==> src/rtl/ripple_carry_adder_4bit.sv <==
// ripple_carry_adder_4bit: registered ripple-carry adder, one result per accepted input, latency 1.
// Defining RCA_OVERFLOW_EN adds a registered signed-overflow output.
module ripple_carry_adder_4bit #(
    parameter int WIDTH = 4
) (
    input  logic             clk,
    input  logic             rst,
    input  logic             in_valid,
    input  logic [WIDTH-1:0] a,
    input  logic [WIDTH-1:0] b,
    input  logic             Cin,
    output logic [WIDTH-1:0] Sum,
    output logic             Cout,
`ifdef RCA_OVERFLOW_EN
    output logic             overflow,
`endif
    output logic             out_valid
);
    logic [WIDTH:0]   c;
    logic [WIDTH-1:0] s;
    assign c[0] = Cin;
    genvar i;
    for (i = 0; i < WIDTH; i++) begin : g_fa
        assign s[i]   = a[i] ^ b[i] ^ c[i];
        assign c[i+1] = a[i] & b[i] | c[i] & (a[i] ^ b[i]);
    end
    always_ff @(posedge clk or posedge rst) begin
        if (rst) begin
            Sum       <= '0;
            Cout      <= 1'b0;
            out_valid <= 1'b0;
        end else begin
            out_valid <= in_valid;
            if (in_valid) begin
                Sum  <= s;
                Cout <= c[WIDTH];
            end
        end
    end
`ifdef RCA_OVERFLOW_EN
    // signed overflow: carry into the sign bit differs from carry out of it
    always_ff @(posedge clk or posedge rst) begin
        if (rst) overflow <= 1'b0;
        else if (in_valid) overflow <= c[WIDTH] ^ c[WIDTH-1];
    end
`endif
endmodule

==> config.mk <==
export PLATFORM = ihp-sg13g2
export DESIGN_NAME = ripple_carry_adder_4bit
export DESIGN_NICKNAME = d
export VERILOG_FILES = /design/src/rtl/ripple_carry_adder_4bit.sv
export SDC_FILE = /design/constraint.sdc
export NUM_CORES = 1
export LEC_CHECK = 0
export BUFFER_PORTS_ARGS = -buffer_cell sg13g2_buf_1
export CAP_MARGIN = 20
export CORE_AREA = 18 18 81 84
export DETAILED_ROUTE_END_ITERATION = 16
export DIE_AREA = 0 0 99 102
export PLACE_DENSITY = 0.43
export SYNTH_ARGS = -nofsm -noshare
export SYNTH_HDL_FRONTEND = slang
export SYNTH_SLANG_ARGS = --single-unit
==> constraint.sdc <==
create_clock -name clk -period 0.8 [get_ports clk]
set_input_delay 0.04 -clock clk [delete_from_list [all_inputs] [get_ports clk]]
set_output_delay 0.04 -clock clk [all_outputs]
set_load 0.005 [all_outputs]
[Word-level counts from Yosys, hierarchy flattened]
Cells that the tools add are included.
Storage, ports and cells
  flip-flop bits (word level): 6
  bits of input ports: 12
  output and inout port bits: 6
  logic and storage cells: 23
Cells by class
  bitwise logic cells: 20
Operator list (count)
  1-bit AND: 8
  1-bit bitwise XOR: 8
  1-bit OR: 4

[Longest topological paths before layout]
Gate-level depths: netlist of the first run.
  depth after elaboration: 9
  mapped depth: 4
  depth with buffers taken out: 4

[Worst setup path before layout of the first run]
OpenSTA, ideal clock, no wires.
  path kind: input -> register
  start: in a[3]
  end: reg Sum[3]
  library setup time: 0.120 ns
  arrival time: 0.427 ns
  required time: 0.680 ns
  setup slack: 0.253 ns
  stages: 4
  buffers on the path: 0
  cells stage by stage: xor2_1 or3_1 a21o_1 nand3_1
Between the ends
  longest elaborated chain between the ends: 2
RTL lines
  from (decl): line 9  | input logic [WIDTH-1:0] a,
  1-bit bitwise XOR (2 in series): line 24  | assign s[i] = a[i] ^ b[i] ^ c[i];
  to (signal assigned): line 35  | Sum <= s;
  to (decl): line 12  | output logic [WIDTH-1:0] Sum,
Every way passes these cells.
A chain may end at the register's enable or synchronous reset.

[Worst setup path in the final report of the first run]
  start: in Cin
  end: reg Sum[3]
Between the ends
  longest elaborated chain between the ends: 7
RTL lines
  from (decl): line 11  | input logic Cin,
  1-bit AND: line 25  | assign c[i+1] = a[i] & b[i] | c[i] & (a[i] ^ b[i]);
  1-bit OR: line 25
  1-bit AND: line 25
  1-bit OR: line 25
  1-bit AND: line 25
  1-bit OR: line 25
  1-bit bitwise XOR: line 24
Every way passes these cells.

==> results of run 1 <==
## flip-flops by register name, indices dropped and copies added, names as in the netlist
name and flops:
Sum 4, Cout 1, out_valid 1
## cells by family after synthesis
group,Yosys count
AOI/OAI and AO/OA,9
xor gates and xnor gates,6
buffers and inverters,2
DFF,6
muxes,2
and+or+nand+nor,17
## power breakdown
| group | switching [mW] | internal (mW) |
|---|---|---|
| registers | 0.0129 | 0.459 |
| clock network | 0.0649 | 0.0735 |
| logic | 0.0684 | 0.0676 |
## worst max-delay path by stage
stage	end	startpoint	slack (ps)
after CTS	Sum[3]	Cin	270
after global routing	Cout	Cin	220
after detailed placement	Sum[3]	Cin	110
after floorplan	Sum[3]	a[3]	250
after global placement	Sum[3]	Cin	120
final	Sum[3]	Cin	270
## synth_stat cells, types with 2 or more instances
library cell,count
mux2_1,2
and2_1,2
nand3_1,2
inv_1,2
nand2_1,2
dfrbpq_1,6
or3_1,2
nand4_1,2
a22oi_1,4
nor2_1,4
nor2_2,2
o21ai_1,3
xor2_1,2
xnor2_1,4
## per-layer routing
| metal | share of wire [%] | GRT usage [%] |
|---|---|---|
| Metal3 | 47 | 3.86 |
| Metal4 | 0 | 0 |
| Metal2 | 52 | 5.12 |
| Metal5 | 0 | 0 |
## area by class of cell
cell class | count | area share, %
multi-input cells | 34 | 45.3
flip-flops and latches | 6 | 34.8
repair buffers | 18 | 15.5
clock buffers | 3 | 3.22
inverters | 2 | 1.29
## through the flow
stage	instances	power (mW)
2_1_floorplan	42	0.548
4_1_cts	63	0.756
3_5_place_dp	60	0.617
5_1_grt	63	0.792
3_3_place_gp	60	0.617
6_report	63	0.746
## layout by cell type, fill, tap and decap left out
cell,synthesis,layout
a21o_1,1,1
and2_1,2,2
dfrbpq_1,6,6
nand4_1,2,2
nand2_1,2,2
nand3b_1,1,1
nor2_2,2,2
mux2_1,2,2
buf_1,0,18
buf_2,0,3
nor2_1,4,4
a22oi_1,4,4
o21ai_1,3,3
or3_1,2,2
a21oi_2,1,1
nand3_1,2,2
xnor2_1,4,4
xor2_1,2,2
inv_1,2,2
## worst max-delay path: stages
cell	delay, ps
buf_1	90
a21oi_2	90
or3_1	180
a21o_1	120
nand3_1	40
==> reports/qor.yml, run 1 <==
clock_network:
  clkSlewWorstSetupHoldPaths_ps: 40
  numCtsBuffers: 3
  cts-root-buf: "buf_2"
  cts_tree: "done"
  clk_latency_ps: 140
  cts_hold_buf: 0
  cts_buffer_depth: 2
  cts_sinks: 6
  htreeDepth: 1
  postCtsSetupBuffers: 0
  cts-resized-gates: 0
critical_path:
  end_kind: "flip-flop"
  reg2reg_depth: 2
  rrSetupSlack_ps: 320
  worstPathArrival_ps: 560
  required_ps: 830
  critPathMaxFanout: 3
  r2r-end: "Sum[3]"
  timing.rr.start: "Sum[3]"
  start_kind: "primary input"
  critPathKind: "primary input to flip-flop"
sta:
  slew_headroom_pct: 93.2
  min_period_ps: 532
  setup_viol: 0
  worst_slew_pin_slew_ps: 170
  slew_viol_final: 0
  clock_skew_ps: 0
  hold_violations: 0
  fin_crit_sh_pct: 66.5
  finalWorstSetupSlack_ps: 268
  fmax_ghz: 1.88
  hold_ws_ps: 132
  final.setup.tns_ps: 0
  drv_fanout: 0
  grt_setup_unrepaired: "false"
cells_and_area:
  post-route-util_pct: 21.1
  fillers: 300
  fin_nets: 77
  drive_gt1_share_pct: 9.52
  area_growth_pct: 23.0
  fin_area_um2: 846
  multiInputGateArea_um2: 383
  diodes: 0
  register_area_um2: 294
logic_synthesis:
  yosysSeqAreaShare_pct: 42.8
  synth_cell_type_count: 17
  syn_area_um2: 688
  synth-simple-area-share_pct: 23.5
  syn_inst: 42
  synth_top_area_share_pct: 42.8
  synth_comb_area_leader: "simple AND/OR/NAND/NOR gates"
  synth.area.top_cells: "dfrbpq_1 43%, xnor2_1 8.4%, a22oi_1 6.3%"
  ys_ff_latch: 6
  synthMuxAreaShare_pct: 5.28
  synth_compound_area_share_pct: 14.2
  post-synth-top-area-cell: "dfrbpq_1"
  syn-num-nets: 54
  yosys_warnings: 1
  yosys.area_share.xor_xnor_pct: 12.7
  synthFlopType: "dfrbpq_1"
  synth_area_per_cell_um2: 16.4
global_routing:
  grt_start_max_net_pins: 9
  grt_usage_pct: 2.22
  grt_pass1_wl_um: 2330
  grt_pass1_vias: 390
  gr-total-overflow: 0
  grt_antenna_before_repair: 0
placement:
  dpl-instance-area_um2: 818
  pre_cts_slack_ps: 115
  gp_congestion: 0.505
  numPortBuffers: 17
  hpwlAfterDp_um: 1260
hold_path:
  whs_path_depth: 3
  whs_endpoint: "Cout"
  hold_start: "b[3]"
  holdCritPathClass: "primary input to flip-flop"
die:
  rows: 17
  ios: 18
  nWellTaps: 0
  die_h_um: 102
  die_x_um: 99
  core_um2: 4010
  start_util_pct: 17.1
  dieArea_um2: 10100
power:
  peakVddDrop_mv: 3.58
  p_per_area_nw_per_um2: 883
  p_leak_nw: 198
drt:
  drt_iter0_drc: 16
  wl_metal2_um: 758
  wl_um: 1440
  wl_metal3_um: 685
  vias: 360
  wl_per_cell_um: 22.9
  wl_metal4_um: 0
  dr.pass1.iters: 2
  ant_nets: 0
  route.detailed.drc: 0
  viasPerCell: 5.71
job:
  max-cap-violations: 0
outcome:
  status: "complete, no violations"
Power figures use the tool's default switching activity.
==> run 2: changes to the inputs <==
Settings changed: ABC_AREA from default to 1, PLACE_DENSITY 0.43 to 0.41.
==> run 2 against run 1 <==
First-iteration DRC count shrank 19%. Combinational power shrank 13%. Largest cell class is now registers. Synthesized cell count shrank 4.8%. Register-to-register slack gained 70 ps. Utilization shrank 1.7 points. Die area is the same. Global-route usage shrank 0.45 points. Via count shrank 18%. Clock power shrank 4%. Fmax shrank 13%. Clock-buffer cell count is the same. Highest routed layer unchanged. Clock skew is the same.
==> reports/qor.yml, run 2 <==
outcome:
  status: "complete, no violations"
die:
  dieArea_um2: 10100
  start_util_pct: 15.3
  ios: 18
  die_h_um: 102
  die_x_um: 99
  rows: 17
  nWellTaps: 0
  core_um2: 4010
cells_and_area:
  fin_nets: 76
  top_register: "Sum"
  area_growth_pct: 26.9
  largest_reg_flops: 4
  post-route-util_pct: 19.4
  layout_common_cells: "19 x buf_1, 6 x dfrbpq_1, 6 x nand2_1"
  layout_commonest_cell: "buf_1"
  diodes: 0
  drive_gt1_share_pct: 14.5
  top_regs: "Sum (4), Cout (1), out_valid (1)"
sta:
  fmax_ghz: 1.63
  fin_crit_sh_pct: 76.8
  drv_fanout: 0
  finalWorstSetupSlack_ps: 186
  slew_viol_final: 0
  hold_violations: 0
  slew_headroom_pct: 93.4
  min_period_ps: 614
  worst_slew_pin_slew_ps: 165
  clock_skew_ps: 0
  setup_viol: 0
  grt_setup_unrepaired: "false"
  final.setup.tns_ps: 0
drt:
  wl_metal3_um: 523
  wl_metal2_um: 650
  ant_nets: 0
  route.detailed.drc: 0
  top_layer: "Metal3"
  wl_metal4_um: 0
  wl_um: 1170
  wl_per_cell_um: 18.9
  drt_iter0_drc: 13
  viasPerCell: 4.76
  vias: 295
  dr.pass1.iters: 4
logic_synthesis:
  synth_area_per_cell_um2: 15.3
  synth_cell_type_count: 14
  ys_ff_latch: 6
  synthFlopType: "dfrbpq_1"
  syn_inst: 40
  syn_area_um2: 613
  synth_top_area_share_pct: 47.9
  yosys_warnings: 1
  post-synth-top-area-cell: "dfrbpq_1"
  synth.area.top_cells: "dfrbpq_1 48%, nand2_1 7.1%, nand2_2 7.1%"
  syn-num-nets: 52
  yosysSeqAreaShare_pct: 47.9
  synthTopCellsByCount: "6 x dfrbpq_1, 6 x nand2_1, 4 x a21oi_1, 4 x inv_1, 4 x nand2_2"
clock_network:
  cts_tree: "done"
  clkSlewWorstSetupHoldPaths_ps: 30
  postCtsSetupBuffers: 0
  cts-root-buf: "buf_2"
  clk_latency_ps: 140
  htreeDepth: 1
  cts_sinks: 6
  numCtsBuffers: 3
  cts-resized-gates: 0
  cts_hold_buf: 0
  cts_buffer_depth: 2
critical_path:
  worst_path_max_delay_cell: "o21ai_1"
  worstPathArrival_ps: 640
  end_kind: "flip-flop"
  cpMostUsedCell: "nand2_2"
  critPathMaxStageDelay_ps: 120
  required_ps: 820
  start_kind: "primary input"
  cp_cell_sequence: "buf_1, nor2_2, o21ai_1, nand2_1, nand2_2, nand2_2, nand2_2, nand2_2, nand3_1, nand2_1"
  critPathKind: "primary input to flip-flop"
  critPathMaxFanout: 2
power:
  p_per_area_nw_per_um2: 910
  p_leak_nw: 202
  fin_total_pwr_mw: 0.708
  peakVddDrop_mv: 3.02
global_routing:
  gr-total-overflow: 0
  grt_pass1_vias: 310
  grt_antenna_before_repair: 0
  grt_usage_pct: 1.77
  grt_start_max_net_pins: 8
  grt_pass1_wl_um: 1830
placement:
  numPortBuffers: 17
  pre_cts_slack_ps: 17.5
  gp_congestion: 0.474
  hpwlAfterDp_um: 1050
job:
  max-cap-violations: 0
hold_path:
  holdCritPathClass: "primary input to flip-flop"
run 2: power breakdown:
group / total (mW) / switching (mW) / internal [mW]
sequential: 0.457 / 0.0116 / 0.446
clock: 0.134 / 0.0601 / 0.0734
combinational: 0.118 / 0.0621 / 0.0555
run 2: worst max-delay path: cells and delay by family:
family / cells / cell delay [ps]
buffers and inverters: 1 / 70
AOI/OAI and AO/OA: 1 / 120
and+or+nand+nor: 8 / 410
run 2: cells by family after synthesis:
| family | share of synthesized area [%] |
|---|---|
| and+or+nand+nor | 24.0 |
| AOI/OAI and AO/OA | 9.17 |
| xor gates and xnor gates | 14.2 |
| buffers and inverters | 4.73 |
| DFF | 47.9 |
run 2: path summary, 6_finish.rpt:
kind / start / to / slack [ps] / cells after the start
min: in_valid / out_valid / 70 / 1
min reg2reg: Sum[0] / Sum[0] / 300 / 2
max in group asynchronous: rst / Cout / 550 / 2
max: a[0] / Sum[3] / 190 / 10
min in group asynchronous: rst / Sum[2] / 230 / 2
max reg2reg: Cout / Cout / 390 / 2
run 2: stage by stage:
stage	cells	hold WS (ps)	cell area, um2
after floorplan	40	72.2	613
after global placement	59	218	751
after detailed placement	59	217	751
after CTS	62	71.0	778
after global routing	62	82.1	778
final	62	70.7	778
run 2: final cells by class:
cell class	instances	area (um2)
fill	302	3230
sequential	6	294
timing repair buffer	19	138
inverter	5	29.0
clock buffer	3	27.2
multi-input combinational	29	290
run 2: routing by layer:
metal   global-route usage (%)  up-vias
Metal5                       0        -
Metal4                       0        0
Metal3                    2.68        0
Metal2                    4.61      119
Metal1                       -      176
